$ cat config.mk
export PLATFORM = ihp-sg13g2
export DESIGN_NAME = spi_reg_bridge_flat
export DESIGN_NICKNAME = d
export VERILOG_FILES = /design/src/rtl/spi_reg_bridge_pkg.sv /design/src/rtl/spi_reg_bridge_if.sv /design/src/rtl/spi_reg_file.sv /design/src/rtl/spi_reg_bridge.sv /design/src/flat_wrapper.sv
export SDC_FILE = /design/constraint.sdc
export NUM_CORES = 1
export LEC_CHECK = 0
export BUFFER_PORTS_ARGS = -buffer_cell sg13g2_buf_2
export CAP_MARGIN = 20
export CELL_PAD_IN_SITES_DETAIL_PLACEMENT = 2
export CELL_PAD_IN_SITES_GLOBAL_PLACEMENT = 2
export CORE_MARGIN = 18
export CORE_UTILIZATION = 38
export CTS_CLUSTER_DIAMETER = 200
export CTS_CLUSTER_SIZE = 6
export DETAILED_ROUTE_END_ITERATION = 10
export PLACE_DENSITY_LB_ADDON = 0.25
export SLEW_MARGIN = 20
export SYNTH_ARGS = -nofsm -noshare
export SYNTH_HDL_FRONTEND = slang
export SYNTH_SLANG_ARGS = --single-unit
$ cat constraint.sdc
create_clock -name clk50m -period 2.2 [get_ports clk50m]
set_input_delay 0 -clock clk50m [delete_from_list [all_inputs] [get_ports clk50m]]
set_output_delay 0 -clock clk50m [all_outputs]
set_load 0.02 [all_outputs]
$ cat src/rtl/spi_reg_bridge_pkg.sv
// Shared definitions for the SPI register bridge: FSM encoding, command byte
// field positions and the pointer-advance helper.
package spi_reg_pkg;

   localparam int CMD_RW_BIT = 7;
   localparam int ADDR_MSB   = 6;
   localparam int ADDR_W     = ADDR_MSB + 1;

   localparam logic [2:0] ST_IDLE_ENC = 3'd0;
   localparam logic [2:0] ST_CMD_ENC  = 3'd1;
   localparam logic [2:0] ST_WR_ENC   = 3'd2;
   localparam logic [2:0] ST_RD_ENC   = 3'd3;
   localparam logic [2:0] ST_SKIP_ENC = 3'd4;

   typedef enum logic [2:0] {
      ST_IDLE = ST_IDLE_ENC,
      ST_CMD  = ST_CMD_ENC,
      ST_WR   = ST_WR_ENC,
      ST_RD   = ST_RD_ENC,
      ST_SKIP = ST_SKIP_ENC
   } state_e;

   // Auto-increment with wrap from the last implemented register back to 0.
   function automatic logic [ADDR_W-1:0] ptr_next(input logic [ADDR_W-1:0] ptr,
                                                   input logic [ADDR_W-1:0] last);
      logic [ADDR_W-1:0] nxt;
      if (ptr == last) begin
         nxt = '0;
      end else begin
         nxt = ptr + 7'd1;
      end
      return nxt;
   endfunction

endpackage

$ cat src/rtl/spi_reg_bridge_if.sv
// Byte-level link between the SPI slave shift logic (master side) and the
// register bridge (slave side).
interface spi_reg_bridge_if;

   logic       frame_start;
   logic       frame_end;
   logic       rx_valid;
   logic [7:0] rx_data;
   logic [7:0] tx_data;
   logic       tx_load;

   modport master (
      output frame_start,
      output frame_end,
      output rx_valid,
      output rx_data,
      input  tx_data,
      input  tx_load
   );

   modport slave (
      input  frame_start,
      input  frame_end,
      input  rx_valid,
      input  rx_data,
      output tx_data,
      output tx_load
   );

endinterface

$ cat src/rtl/spi_reg_file.sv
// NREGS x 8 register bank with one write port and one combinational read port;
// register 0 is a constant identification value.
module spi_reg_file
   import spi_reg_pkg::*;
#(
   parameter int         NREGS     = 16,
   parameter logic [7:0] ID_VALUE  = 8'hA5,
   parameter logic [7:0] RST_VALUE = 8'h00
) (
   input  logic              clk50m,
   input  logic              rst_n,
   input  logic              we,
   input  logic [ADDR_W-1:0] waddr,
   input  logic [7:0]        wdata,
   input  logic [ADDR_W-1:0] raddr,
   output logic [7:0]        rdata,
   output logic [NREGS*8-1:0] regs_flat
);

   logic [7:0] mem_q [NREGS];
   logic [7:0] mem_d [NREGS];

   // Next-state of the bank; writes to register 0 never take effect.
   always_comb begin
      for (int k = 0; k < NREGS; k++) begin
         if (k == 0) begin
            mem_d[k] = ID_VALUE;
         end else if (we && (waddr == ADDR_W'(k))) begin
            mem_d[k] = wdata;
         end else begin
            mem_d[k] = mem_q[k];
         end
      end
   end

   // Bank storage with synchronous active-low reset.
   always_ff @(posedge clk50m) begin
      if (!rst_n) begin
         for (int k = 0; k < NREGS; k++) begin
            mem_q[k] <= (k == 0) ? ID_VALUE : RST_VALUE;
         end
      end else begin
         for (int k = 0; k < NREGS; k++) begin
            mem_q[k] <= mem_d[k];
         end
      end
   end

   // AND-OR read mux; an unimplemented address reads as zero.
   always_comb begin
      rdata = 8'h00;
      for (int k = 0; k < NREGS; k++) begin
         rdata = rdata | ((raddr == ADDR_W'(k)) ? mem_q[k] : 8'h00);
      end
   end

   genvar g;
   generate
      for (g = 0; g < NREGS; g++) begin : g_flat
         assign regs_flat[8*g +: 8] = mem_q[g];
      end
   endgenerate

endmodule

$ cat src/rtl/spi_reg_bridge.sv
// Frame decoder between the SPI slave receiver and a small register bank:
// command byte, then write data or dummy bytes that clock out read data.
module spi_reg_bridge
   import spi_reg_pkg::*;
#(
   parameter int         NREGS     = 16,
   parameter logic [7:0] ID_VALUE  = 8'hA5,
   parameter logic [7:0] RST_VALUE = 8'h00
) (
   input  logic               clk50m,
   input  logic               rst_n,
   spi_reg_bridge_if.slave    bus,
   input  logic               err_clr,
   output logic               busy,
   output logic               err_sticky,
   output logic [NREGS*8-1:0] regs_flat
);

   localparam logic [ADDR_W-1:0] LAST_ADDR = ADDR_W'(NREGS - 1);
   localparam logic [ADDR_W:0]   NREGS_L   = (ADDR_W + 1)'(NREGS);

   state_e            state_q, state_d, nxt_state;
   logic [ADDR_W-1:0] ptr_q, ptr_d;
   logic [7:0]        tx_data_q, tx_data_d;
   logic              tx_load_q, tx_load_d;
   logic              busy_q, busy_d;
   logic              err_q, err_d;

   logic              byte_v;
   logic              set_err;
   logic [ADDR_W-1:0] cmd_addr;
   logic [ADDR_W-1:0] ptr_inc;
   logic              we;
   logic [ADDR_W-1:0] waddr;
   logic [7:0]        wdata;
   logic [ADDR_W-1:0] raddr;
   logic [7:0]        rdata;

   spi_reg_file #(
      .NREGS     (NREGS),
      .ID_VALUE  (ID_VALUE),
      .RST_VALUE (RST_VALUE)
   ) u_file (
      .clk50m    (clk50m),
      .rst_n     (rst_n),
      .we        (we),
      .waddr     (waddr),
      .wdata     (wdata),
      .raddr     (raddr),
      .rdata     (rdata),
      .regs_flat (regs_flat)
   );

   // Frame decode: byte handling first, then frame_start / frame_end override the state.
   always_comb begin
      nxt_state = state_q;
      ptr_d     = ptr_q;
      tx_data_d = tx_data_q;
      tx_load_d = 1'b0;
      set_err   = 1'b0;
      we        = 1'b0;
      waddr     = ptr_q;
      wdata     = bus.rx_data;
      raddr     = ptr_q;
      cmd_addr  = bus.rx_data[ADDR_MSB:0];
      ptr_inc   = ptr_next(ptr_q, LAST_ADDR);
      // A byte arriving together with frame_start belongs to no frame.
      byte_v    = bus.rx_valid && !bus.frame_start;

      case (state_q)
         ST_CMD: begin
            if (byte_v) begin
               ptr_d = cmd_addr;
               if ({1'b0, cmd_addr} >= NREGS_L) begin
                  nxt_state = ST_SKIP;
                  set_err   = 1'b1;
               end else if (bus.rx_data[CMD_RW_BIT]) begin
                  nxt_state = ST_WR;
               end else begin
                  nxt_state = ST_RD;
                  raddr     = cmd_addr;
                  tx_data_d = rdata;
                  tx_load_d = 1'b1;
               end
            end else begin
               nxt_state = ST_CMD;
            end
         end
         ST_WR: begin
            if (byte_v) begin
               we    = 1'b1;
               ptr_d = ptr_inc;
            end else begin
               ptr_d = ptr_q;
            end
         end
         ST_RD: begin
            if (byte_v) begin
               ptr_d     = ptr_inc;
               raddr     = ptr_inc;
               tx_data_d = rdata;
               tx_load_d = 1'b1;
            end else begin
               ptr_d = ptr_q;
            end
         end
         ST_IDLE: nxt_state = ST_IDLE;
         ST_SKIP: nxt_state = ST_SKIP;
         default: nxt_state = ST_IDLE;
      endcase

      if (bus.frame_start) begin
         state_d = ST_CMD;
         ptr_d   = '0;
      end else if (bus.frame_end) begin
         state_d = ST_IDLE;
      end else begin
         state_d = nxt_state;
      end

      if (set_err) begin
         err_d = 1'b1;
      end else if (err_clr) begin
         err_d = 1'b0;
      end else begin
         err_d = err_q;
      end

      busy_d = (state_d != ST_IDLE);
   end

   // State, pointer and output registers with synchronous active-low reset.
   always_ff @(posedge clk50m) begin
      if (!rst_n) begin
         state_q   <= ST_IDLE;
         ptr_q     <= '0;
         tx_data_q <= 8'h00;
         tx_load_q <= 1'b0;
         busy_q    <= 1'b0;
         err_q     <= 1'b0;
      end else begin
         state_q   <= state_d;
         ptr_q     <= ptr_d;
         tx_data_q <= tx_data_d;
         tx_load_q <= tx_load_d;
         busy_q    <= busy_d;
         err_q     <= err_d;
      end
   end

   assign bus.tx_data = tx_data_q;
   assign bus.tx_load = tx_load_q;
   assign busy        = busy_q;
   assign err_sticky  = err_q;

endmodule

$ cat src/flat_wrapper.sv
// flat-port wrapper written by rule: the top's interface ports become plain ports
module spi_reg_bridge_flat import spi_reg_pkg::*;
#(
   parameter int         NREGS     = 16,
   parameter logic [7:0] ID_VALUE  = 8'hA5,
   parameter logic [7:0] RST_VALUE = 8'h00
)
  (clk50m, rst_n, err_clr, busy, err_sticky, regs_flat, bus_frame_start, bus_frame_end, bus_rx_valid, bus_rx_data, bus_tx_data, bus_tx_load);
  spi_reg_bridge_if bus_i ();
  input  logic clk50m;
  input  logic rst_n;
  input  logic err_clr;
  output logic busy;
  output logic err_sticky;
  output logic [NREGS*8-1:0] regs_flat;
  input wire logic [$bits(bus_i.frame_start)-1:0] bus_frame_start;
  input wire logic [$bits(bus_i.frame_end)-1:0] bus_frame_end;
  input wire logic [$bits(bus_i.rx_valid)-1:0] bus_rx_valid;
  input wire logic [$bits(bus_i.rx_data)-1:0] bus_rx_data;
  output wire logic [$bits(bus_i.tx_data)-1:0] bus_tx_data;
  output wire logic [$bits(bus_i.tx_load)-1:0] bus_tx_load;
  assign bus_i.frame_start = bus_frame_start;
  assign bus_i.frame_end = bus_frame_end;
  assign bus_i.rx_valid = bus_rx_valid;
  assign bus_i.rx_data = bus_rx_data;
  assign bus_tx_data = bus_i.tx_data;
  assign bus_tx_load = bus_i.tx_load;
  spi_reg_bridge #(.NREGS(NREGS), .ID_VALUE(ID_VALUE), .RST_VALUE(RST_VALUE)) u_core (.clk50m(clk50m), .rst_n(rst_n), .bus(bus_i), .err_clr(err_clr), .busy(busy), .err_sticky(err_sticky), .regs_flat(regs_flat));
endmodule
==> impl_metrics.json, run 1 <==
{
  "setup_slack_ns": 0.121,
  "fin_nets": 1191,
  "finalMaxSlewViolations": 0,
  "vias": 7153,
  "critPathMaxStageDelay_ns": 0.27,
  "finalCritPeriodShare_pct": 94.5,
  "grt_use_total_pct": 11.3,
  "grt_antenna_before_repair": 0,
  "drc": 0,
  "cts_max_level": 5,
  "num_io_pins": 153,
  "cts_buffers": 49,
  "ys_seq_elements": 141,
  "post-dp-hpwl_um": 36400,
  "chipWidth_um": 231,
  "fmax_mhz": 481,
  "slew_headroom_pct": 82.6,
  "power.density_nw_per_um2": 365,
  "tap_cells": 0,
  "clockBufferDepth": 3,
  "violations": "fanout limit",
  "dieArea_sq_um": 53400,
  "io_buffers": 144,
  "layout-area-overhead-vs-synth_pct": 29.4,
  "ys_types": 36,
  "place_inst": 1108,
  "crit_required_ns": 2.44,
  "preCtsSetupSlack_ns": 0.0516,
  "critical-path-top-cell-by-count": "buf_1",
  "critPathMaxFanout": 8,
  "ys.flop_type": "dfrbpq_1",
  "hold_violations": 0,
  "place_area_sq_um": 16800,
  "cts_tree": "built",
  "layout_commonest_cell": "buf_2",
  "avgSynthCellArea_sq_um": 17.9,
  "drt_pass1_iterations": 4,
  "place.gp.congestion": 0.514,
  "cts_sinks": 141,
  "via_per_inst": 6.02,
  "synthCells": 809,
  "p_leak_nw": 1260,
  "diodes": 0,
  "tightest_slew_ns": 0.437,
  "post-route-min-period_ns": 2.08,
  "peakVddDrop_v": 0.0144,
  "synth_seq_area_share_pct": 47.8,
  "fin_skew_ns": 0.0130,
  "drive_above_1_share_pct": 19.5,
  "syn-cell-area_sq_um": 14500,
  "routedWlPerCell_um": 38.9,
  "status": "finished, violations left",
  "drtIter0Drc": 336,
  "insertion_delay_ns": 0.38,
  "core_area_sq_um": 37500,
  "grt_pass1_vias": 7694,
  "wl_um": 46200,
  "start_util_pct": 38.6,
  "cts_root_buffer": "buf_8",
  "cp-start-kind": "flop",
  "grt_pass1_wl_um": 66500,
  "path_cells": "nand2b_1 -> nor4_2 -> buf_1 -> nor3_2 -> or3_1 -> buf_1 -> nor4_1 -> a22oi_1 -> and4_1 -> a21oi_1",
  "layout_common_cells": "buf_2 (159), tiehi (145), dfrbpq_1 (141)",
  "layout.cells.non_filler": 1188,
  "num_rows": 51,
  "drv_fanout": 1,
  "maxCapViolCount": 0,
  "drtAntennaViolNets": 0,
  "grt_max_degree": 17,
  "fin_area_sq_um": 18700,
  "setup_violations": 0,
  "cts.clk_slew.worst_paths_ns": 0.03,
  "ys_warn_count": 1,
  "slowest_stage": "or3_1",
  "hold_path_class": "in2reg",
  "power.total_mw": 6.84,
  "critPathArrivalTime_ns": 2.32,
  "critPathCaptureType": "flop",
  "die_h_um": 231,
  "worstSetupPathType": "reg2reg",
  "gr-total-overflow": 0
}
==> worst max-delay path: cells and delay by family (launching register included) <==
kind,cells,cell delay (ns)
flip-flops,1,0.26
buffers and inverters,2,0.36
AND/OR/NAND/NOR,6,1.12
AO/OA/AOI/OAI,2,0.20
==> logic make-up (layout without fill, tap and decap cells) <==
family                    count (synthesis)  in the layout  synth area share (%)
AOI/OAI and AO/OA                       118            118                  8.63
xor gates and xnor gates                  1              1                 0.100
buffers and inverters                   104            336                  5.74
DFF                                     141            141                  47.8
muxes                                   134            134                  17.1
other                                     2            149                 0.100
and+or+nand+nor                         309            309                  20.6
==> synthesized netlist by cell type (all sizes together), types with 10 or more instances <==
cell type | instances | share of area (%)
inv | 12 | 0.45
dfrbpq | 141 | 48
nor3 | 16 | 1.1
a22oi | 31 | 2.3
a221oi | 12 | 1.2
a21oi | 33 | 2.2
a21o | 10 | 0.88
and3 | 14 | 1.2
nor2b | 10 | 0.63
nor2 | 31 | 1.6
mux2 | 132 | 17
nor4 | 19 | 2.0
nand2 | 35 | 1.8
and4 | 13 | 1.3
o21ai | 32 | 2.0
nand3 | 19 | 1.2
and2 | 130 | 8.2
buf | 92 | 5.3
==> where the power goes <==
part	total, mW	internal (mW)	switching [mW]
clock network	3.17	2.17	0.999
registers	3.48	3.48	0.00261
logic	0.182	0.0433	0.139
total	6.84	5.69	1.14
==> stage by stage <==
stage | util [%] | hold WS [ns] | setup TNS [ns]
finish | 49.9 | 0.0324 | 0
global placement | 44.9 | 0.169 | 0
floorplan | - | 0.0607 | 0
detailed placement | 44.9 | 0.174 | 0
CTS | 49.7 | 0.0388 | 0
global route | 49.9 | 0.0344 | -0.000366
==> state kept, by name, indices dropped and copies added, names as in the netlist <==
register and count:
u_core.ptr_q 7, u_core.bus.tx_load 1, u_core.bus.tx_data 8, u_core.err_sticky 1, u_core.u_file.mem_q 120, u_core.busy 1, u_core.state_q 3
==> worst paths after layout <==
kind / start / endpoint / slack (ns) / cells after the start
hold reg to reg: u_core.state_q[1] / u_core.state_q[2] / 0.37 / 1
setup reg to reg: u_core.state_q[0] / u_core.bus.tx_data[3] / 0.12 / 10
hold / removal: bus_rx_valid / u_core.state_q[0] / 0.03 / 5
setup / recovery: u_core.state_q[0] / u_core.bus.tx_data[3] / 0.12 / 10
==> area by class of cell <==
cell class              instances  area (sq um)
clock buffers                  49          1500
fillers                      2375         18800
flip-flops and latches        141          6910
clock inverters                13          70.8
inverters                      12          65.3
multi-input cells             562          6740
repair buffers                262          2350
tie cells                     149          1080
==> per-layer routing <==
| layer | GRT usage (%) | routed length [um] | share of wire [%] |
|---|---|---|---|
| Metal5 | 0 | 42 | 0.091 |
| Metal4 | 0.0973 | 1020 | 2.2 |
| Metal3 | 18.2 | 20700 | 45 |
| Metal2 | 27.9 | 24500 | 53 |
==> what timing repair did <==
action | in CTS | in global routing
endpoints found under the hold margin | 16 | 0
setup buffers | 0 | 6
endpoints found under the setup margin | 0 | 8
resized for setup | 0 | 5
hold buffers | 12 | 0
No activity file was read; power rests on OpenSTA's default activity.
==> run 2, diff against run 1 <==
--- a/config.mk
+++ b/config.mk
@@ -5,12 +5,13 @@
 export SDC_FILE = /design/constraint.sdc
 export NUM_CORES = 1
 export LEC_CHECK = 0
+export ABC_AREA = 1
 export BUFFER_PORTS_ARGS = -buffer_cell sg13g2_buf_2
 export CAP_MARGIN = 20
 export CELL_PAD_IN_SITES_DETAIL_PLACEMENT = 2
 export CELL_PAD_IN_SITES_GLOBAL_PLACEMENT = 2
 export CORE_MARGIN = 18
-export CORE_UTILIZATION = 38
+export CORE_UTILIZATION = 36
 export CTS_CLUSTER_DIAMETER = 200
 export CTS_CLUSTER_SIZE = 6
 export DETAILED_ROUTE_END_ITERATION = 10
==> run 2 against run 1 <==
  * The flow still finishes with violations (fanout limit)
  * Synthesized cell count grew 24%
  * Global-route usage shrank 0.18 points
  * Final cell count grew 18%
  * Total power grew 0.74%
  * Hold slack lost 0.0087 ns
  * First-iteration DRC count grew 29%
  * Die area grew 4.3%
  * Worst setup slack gained 0.053 ns
  * Largest power group unchanged
==> impl_metrics.json, run 2 <==
{
  "grt_antenna_before_repair": 0,
  "vias": 7874,
  "drv_fanout": 1,
  "preCtsSetupSlack_ns": 0.0865,
  "layout_common_cells": "buf_2 (159), inv_1 (154), tiehi (145)",
  "post-dp-hpwl_um": 37100,
  "place.gp.congestion": 0.510,
  "slew_headroom_pct": 85.6,
  "cts_sinks": 141,
  "p_leak_nw": 1370,
  "largest-register": "u_core.u_file.mem_q",
  "grt_use_total_pct": 11.1,
  "tap_cells": 0,
  "drive_above_1_share_pct": 19.2,
  "layout-area-overhead-vs-synth_pct": 28.1,
  "num_rows": 52,
  "fin_nets": 1407,
  "clockBufferDepth": 3,
  "r2r_slack_ns": 0.17,
  "critPathArrivalTime_ns": 2.29,
  "ys_types": 29,
  "layout_commonest_cell": "buf_2",
  "post-route-min-period_ns": 2.03,
  "drc": 0,
  "worstSetupPathType": "reg2reg",
  "reg2reg_depth": 18,
  "worst_r2r_endpoint": "u_core.bus.tx_data[3]",
  "avgSynthCellArea_sq_um": 14.4,
  "yosysMostFrequentCell": "inv_1",
  "syn-cell-area_sq_um": 14400,
  "synth.top_cell.area_share_pct": 48.0,
  "num_io_pins": 153,
  "routedWlPerCell_um": 33.4,
  "cts_buffers": 49,
  "hold_path_class": "in2reg",
  "ys_warn_count": 1,
  "synth_seq_area_share_pct": 48.0,
  "setup_slack_ns": 0.174,
  "cp-start-kind": "flop",
  "grt_pass1_wl_um": 67900,
  "drt_pass1_iterations": 4,
  "power.density_nw_per_um2": 373,
  "setup_tns_ns": 0,
  "tightest_slew_ns": 0.361,
  "critPathMaxFanout": 8,
  "synth_area_leader_cell": "dfrbpq_1",
  "holdPathStages": 5,
  "ys_seq_elements": 141,
  "fin_skew_ns": 0.00766,
  "min_to": "u_core.bus.tx_load",
  "ys.flop_type": "dfrbpq_1",
  "cts_root_buffer": "buf_8",
  "utilization_pct": 47.0,
  "hold_violations": 0,
  "core_area_sq_um": 39200,
  "via_per_inst": 5.61,
  "critPathCaptureType": "flop",
  "grt_pass1_vias": 8380,
  "gr-total-overflow": 0,
  "setup_violations": 0,
  "die_h_um": 236,
  "grt_max_degree": 17,
  "power.total_mw": 6.89,
  "synthTopCellsByArea": "dfrbpq_1 (48%), a21oi_1 (8.6%), nand3_1 (8.2%)",
  "start_util_pct": 36.7,
  "peakVddDrop_v": 0.0128,
  "reg2reg_from": "u_core.ptr_q[2]",
  "finalMaxSlewViolations": 0,
  "maxCapViolCount": 0,
  "chipWidth_um": 236,
  "fmax_mhz": 494,
  "insertion_delay_ns": 0.38,
  "cts.clk_slew.worst_paths_ns": 0.03,
  "dieArea_sq_um": 55700,
  "crit_required_ns": 2.46,
  "largest_register_ffs": 120,
  "drtIter0Drc": 432,
  "yosys-top-cells-count": "inv_1 (142), dfrbpq_1 (141), a21oi_1 (137), nand3_1 (130), o21ai_1 (127)",
  "diodes": 0,
  "worstHoldStart": "bus_rx_valid",
  "synthCells": 1001,
  "status": "finished, violations left",
  "finalCritPeriodShare_pct": 92.1,
  "cts_tree": "built",
  "fill_cells": 2632,
  "wl_um": 46900,
  "violations": "fanout limit",
  "drtAntennaViolNets": 0,
  "cts_max_level": 5,
  "io_buffers": 144
}
[run 2: changes by cell type in the layout (fill, tap and decap cells not counted), sizes merged, moves of 14 or more]
cell and change:
buf +22, nor4 -18, nand2 +86, and2 -129, nand3 +111, o21ai +95, inv +136, a21oi +106
mux2 -132, a22oi -30, and3 -14, nor2 +33
[run 2: kinds of logic (layout without fill, tap and decap cells)]
kind of cell / after synthesis / in the layout / synth area share (%)
compound gates: 274 / 274 / 17.6
other cells: 2 / 149 / 0.101
buf+inv: 238 / 494 / 13.4
simple gates: 342 / 342 / 20.5
flops: 141 / 141 / 48.0
xor+xnor: 4 / 4 / 0.403
[run 2: metrics by stage]
step | hold WS [ns] | cells | area [sq um]
floorplan | 0.113 | 1148 | 15500
global route | 0.0152 | 1404 | 18400
CTS | 0.00306 | 1396 | 18400
detailed placement | 0.221 | 1322 | 16600
finish | 0.0237 | 1404 | 18400
global placement | 0.207 | 1322 | 16600
[run 2: final cells by class]
type	count	area [sq um]	share of cell area, %
clock buffers	49	1500	8.15
multi-input cells	620	5540	30.0
tie cells	149	1080	5.86
clock inverters	13	70.8	0.384
repair buffers	284	2500	13.6
inverters	148	833	4.52
flip-flops and latches	141	6910	37.5
[run 2: critical path, stage by stage, from the launching register on]
cell,delay (ns)
dfrbpq_1,0.24
nand2_1,0.14
inv_2,0.09
nand3_1,0.13
nand2_1,0.08
nor2_1,0.07
nor2_2,0.05
nand2_1,0.06
nand2_1,0.06
nand3_1,0.16
nor2b_2,0.16
buf_4,0.16
buf_1,0.10
nand3_1,0.15
nand2_1,0.07
nor2_1,0.06
nand2_1,0.05
nor2_2,0.04
nor2_2,0.04
[run 2: how the worst max path moves through the flow]
stage | startpoint | endpoint | slack [ns] | depth (start not counted)
2_1_floorplan | u_core.state_q[0] | u_core.bus.tx_data[3] | 0.65 | 18
3_3_place_gp | u_core.ptr_q[0] | u_core.bus.tx_data[3] | 0.16 | 16
3_5_place_dp | u_core.ptr_q[0] | u_core.bus.tx_data[3] | 0.09 | 18
4_1_cts | u_core.ptr_q[0] | u_core.bus.tx_data[3] | 0.06 | 18
5_1_grt | u_core.ptr_q[2] | u_core.bus.tx_data[3] | -0.01 | 18
6_report | u_core.ptr_q[2] | u_core.bus.tx_data[3] | 0.17 | 18
[run 2: report_power, final]
group / switching, mW / total, mW / internal (mW)
Combinational: 0.175 / 0.234 / 0.0586
Sequential: 0.00271 / 3.48 / 3.48
Clock: 0.995 / 3.17 / 2.17
Total: 1.17 / 6.89 / 5.71
[run 2: layer usage]
metal / global-route usage, % / vias up / wire (um)
Metal1: - / 4027 / -
Metal2: 26.9 / 3737 / 24600
Metal3: 18.2 / 110 / 21400
Metal4: 0.156 / 0 / 921
Metal5: 0 / - / 0
[run 2: what timing repair did]
action,4_1_cts,5_1_grt
resized for setup,0,6
hold buffers,12,0
hold endpoints to repair,22,0
setup buffers,0,8
endpoints found under the setup margin,0,8
==> run 3, diff against run 2 <==
--- a/config.mk
+++ b/config.mk
@@ -16,6 +16,7 @@
 export CTS_CLUSTER_SIZE = 6
 export DETAILED_ROUTE_END_ITERATION = 10
 export PLACE_DENSITY_LB_ADDON = 0.25
+export SETUP_SLACK_MARGIN = 0.4
 export SLEW_MARGIN = 20
 export SYNTH_ARGS = -nofsm -noshare
 export SYNTH_HDL_FRONTEND = slang
==> run 3 against run 2 <==
  * The flow still finishes with violations (fanout limit)
  * Critical path depth is 1 lower
  * Global-route usage grew 0.28 points
  * Final cell count up 3.6%
  * Non-clock buffer count up 51
  * Total power increased by 0.75%
  * Die area did not move
  * Largest cell class unchanged
==> impl_metrics.json, run 3 (same netlist as run 2, synthesis figures left out) <==
{
  "status": "finished, violations left",
  "violations": "fanout limit",
  "cp_num_buf_inv": 4,
  "cts_buffers": 49,
  "dieArea_sq_um": 55700,
  "critPathCaptureType": "flop",
  "fill_cells": 2589,
  "drive_above_1_share_pct": 24.3,
  "tightest_slew_ns": 0.451,
  "peakVddDrop_v": 0.0157,
  "insertion_delay_ns": 0.39,
  "hold_path_class": "in2reg",
  "crit_family": "simple AND/OR/NAND/NOR gates",
  "setup_violations": 0,
  "swShare_pct": 17.3,
  "num_io_pins": 153,
  "cts_root_buffer": "buf_8",
  "clockBufferDepth": 3,
  "gr-total-overflow": 0,
  "clockPowerShare_pct": 45.9,
  "rsz0062_at_grt": "yes",
  "die_h_um": 236,
  "chipWidth_um": 236,
  "diodes": 0,
  "cts_max_level": 5,
  "layout_commonest_cell": "buf_2",
  "fin_skew_ns": 0.0323,
  "p_int_mw": 5.73,
  "drtAntennaViolNets": 0,
  "utilization_pct": 49.4,
  "cts_tree": "built",
  "drc": 0,
  "via_per_inst": 5.87,
  "finalCritPeriodShare_pct": 93.4,
  "worstSetupPathType": "reg2reg",
  "grt_antenna_before_repair": 0,
  "io_buffers": 144,
  "grt_max_degree": 17,
  "cp-start-kind": "flop",
  "post-route-min-period_ns": 2.06,
  "fmax_mhz": 486,
  "p_leak_nw": 1330,
  "num_rows": 52,
  "multi_input_area_sq_um": 5740,
  "post-dp-hpwl_um": 37100,
  "worst_r2r_endpoint": "u_core.bus.tx_data[7]",
  "grt_pass1_vias": 8531,
  "seqPwrFrac_pct": 50.2,
  "finalMaxSlewViolations": 0,
  "grt_pass1_wl_um": 69600,
  "reg2reg_depth": 17,
  "crit_required_ns": 2.45,
  "holdPathStages": 5,
  "critPathMaxFanout": 7,
  "worstHoldStart": "bus_rx_valid",
  "wl_um": 52000,
  "critPathMaxStageDelay_ns": 0.22,
  "fin_nets": 1458,
  "cts_sinks": 141,
  "critPathArrivalTime_ns": 2.30,
  "routedWlPerCell_um": 35.7,
  "cts.clk_slew.worst_paths_ns": 0.03,
  "core_area_sq_um": 39200,
  "place.gp.congestion": 0.510,
  "largest-register": "u_core.u_file.mem_q",
  "comb_power_share_pct": 3.9,
  "layout-area-overhead-vs-synth_pct": 34.8,
  "grt_use_total_pct": 11.4,
  "setup_tns_ns": 0,
  "power.density_nw_per_um2": 358,
  "drtIter0Drc": 552,
  "largest_register_ffs": 120,
  "min_to": "u_core.bus.tx_load",
  "tap_cells": 0,
  "slowest_stage": "nor2_2",
  "r2r_slack_ns": 0.14,
  "regArea_sq_um": 6920,
  "critical-path-top-cell-by-count": "nor2_2",
  "path_cells": "inv_4 -> nor2_2 -> nand2_2 -> nor3_2 -> buf_2 -> buf_1 -> nand2_1 -> o21ai_1 -> nor2_2 -> nor2_2 -> buf_2 -> nand3_1 -> nand2_1 -> nor2_1 -> nand2_1 -> nor2_2 -> nor2b_2",
  "drv_fanout": 1,
  "start_util_pct": 36.7,
  "reg2reg_from": "u_core.state_q[0]",
  "slew_headroom_pct": 82.0,
  "vias": 8548,
  "switching_power_mw": 1.20,
  "drt_pass1_iterations": 5,
  "hold_violations": 0,
  "layout_common_cells": "buf_2 (168), inv_1 (152), tiehi (145)",
  "maxCapViolCount": 0
}
run 3: metal layers:
metal | up-vias | part of all wire, % | global-route usage (%) | wire length, um
Metal1 | 4135 | - | - | -
Metal2 | 4184 | 53 | 27.6 | 27500
Metal3 | 227 | 44 | 18.6 | 22700
Metal4 | 2 | 3.2 | 0.211 | 1640
Metal5 | - | 0.16 | 0 | 85
run 3: through the flow:
| step | cells | power (mW) | setup slack [ns] | hold slack (ns) | area (sq um) |
|---|---|---|---|---|---|
| floorplan | 1148 | 3.66 | 0.648 | 0.113 | 15500 |
| global placement | 1322 | 3.71 | 0.157 | 0.207 | 16600 |
| detailed placement | 1322 | 3.72 | 0.0865 | 0.221 | 16600 |
| CTS | 1420 | 6.89 | 0.387 | 0.000264 | 18700 |
| global route | 1455 | 7.13 | 0.0434 | -0.0637 | 19400 |
| finish | 1455 | 6.94 | 0.144 | 0.00197 | 19400 |
run 3: worst max path at each step:
stage / start / endpoint / depth (start not counted)
3_3_place_gp: u_core.ptr_q[0] / u_core.bus.tx_data[3] / 16
2_1_floorplan: u_core.state_q[0] / u_core.bus.tx_data[3] / 18
5_1_grt: u_core.state_q[0] / u_core.bus.tx_data[7] / 17
6_report: u_core.state_q[0] / u_core.bus.tx_data[7] / 17
4_1_cts: u_core.ptr_q[0] / u_core.bus.tx_data[0] / 18
3_5_place_dp: u_core.ptr_q[0] / u_core.bus.tx_data[3] / 18
run 3: worst min-delay path: cells and delay by family:
family	cells	cell delay, ns
buffers and inverters	2	0.15
and+or+nand+nor	3	0.21
run 3: final cells by class:
type / instances / share of cell area, %
Clock buffer: 49 / 7.75
Multi-Input combinational cell: 620 / 29.6
Inverter: 148 / 4.31
Tie cell: 149 / 5.57
Clock inverter: 13 / 0.365
Sequential cell: 141 / 35.6
Timing Repair Buffer: 335 / 16.8
run 3: power groups by stage:
stage                     registers, mW  logic, mW  clock network (mW)
after global placement             3.51      0.202                   0
after CTS                          3.48      0.230                3.18
after detailed placement           3.51      0.207                   0
after global routing               3.48      0.297                3.35
final                              3.48      0.273                3.18
after floorplan                    3.51      0.155                   0
run 3: what timing repair did:
item                       in CTS  in global routing
setup buffers                  24                 34
gates resized for setup        32                 79
setup endpoints to repair       9                104
hold endpoints to repair       22                  1
pin swaps                      10                 42
hold buffers                   12                  1
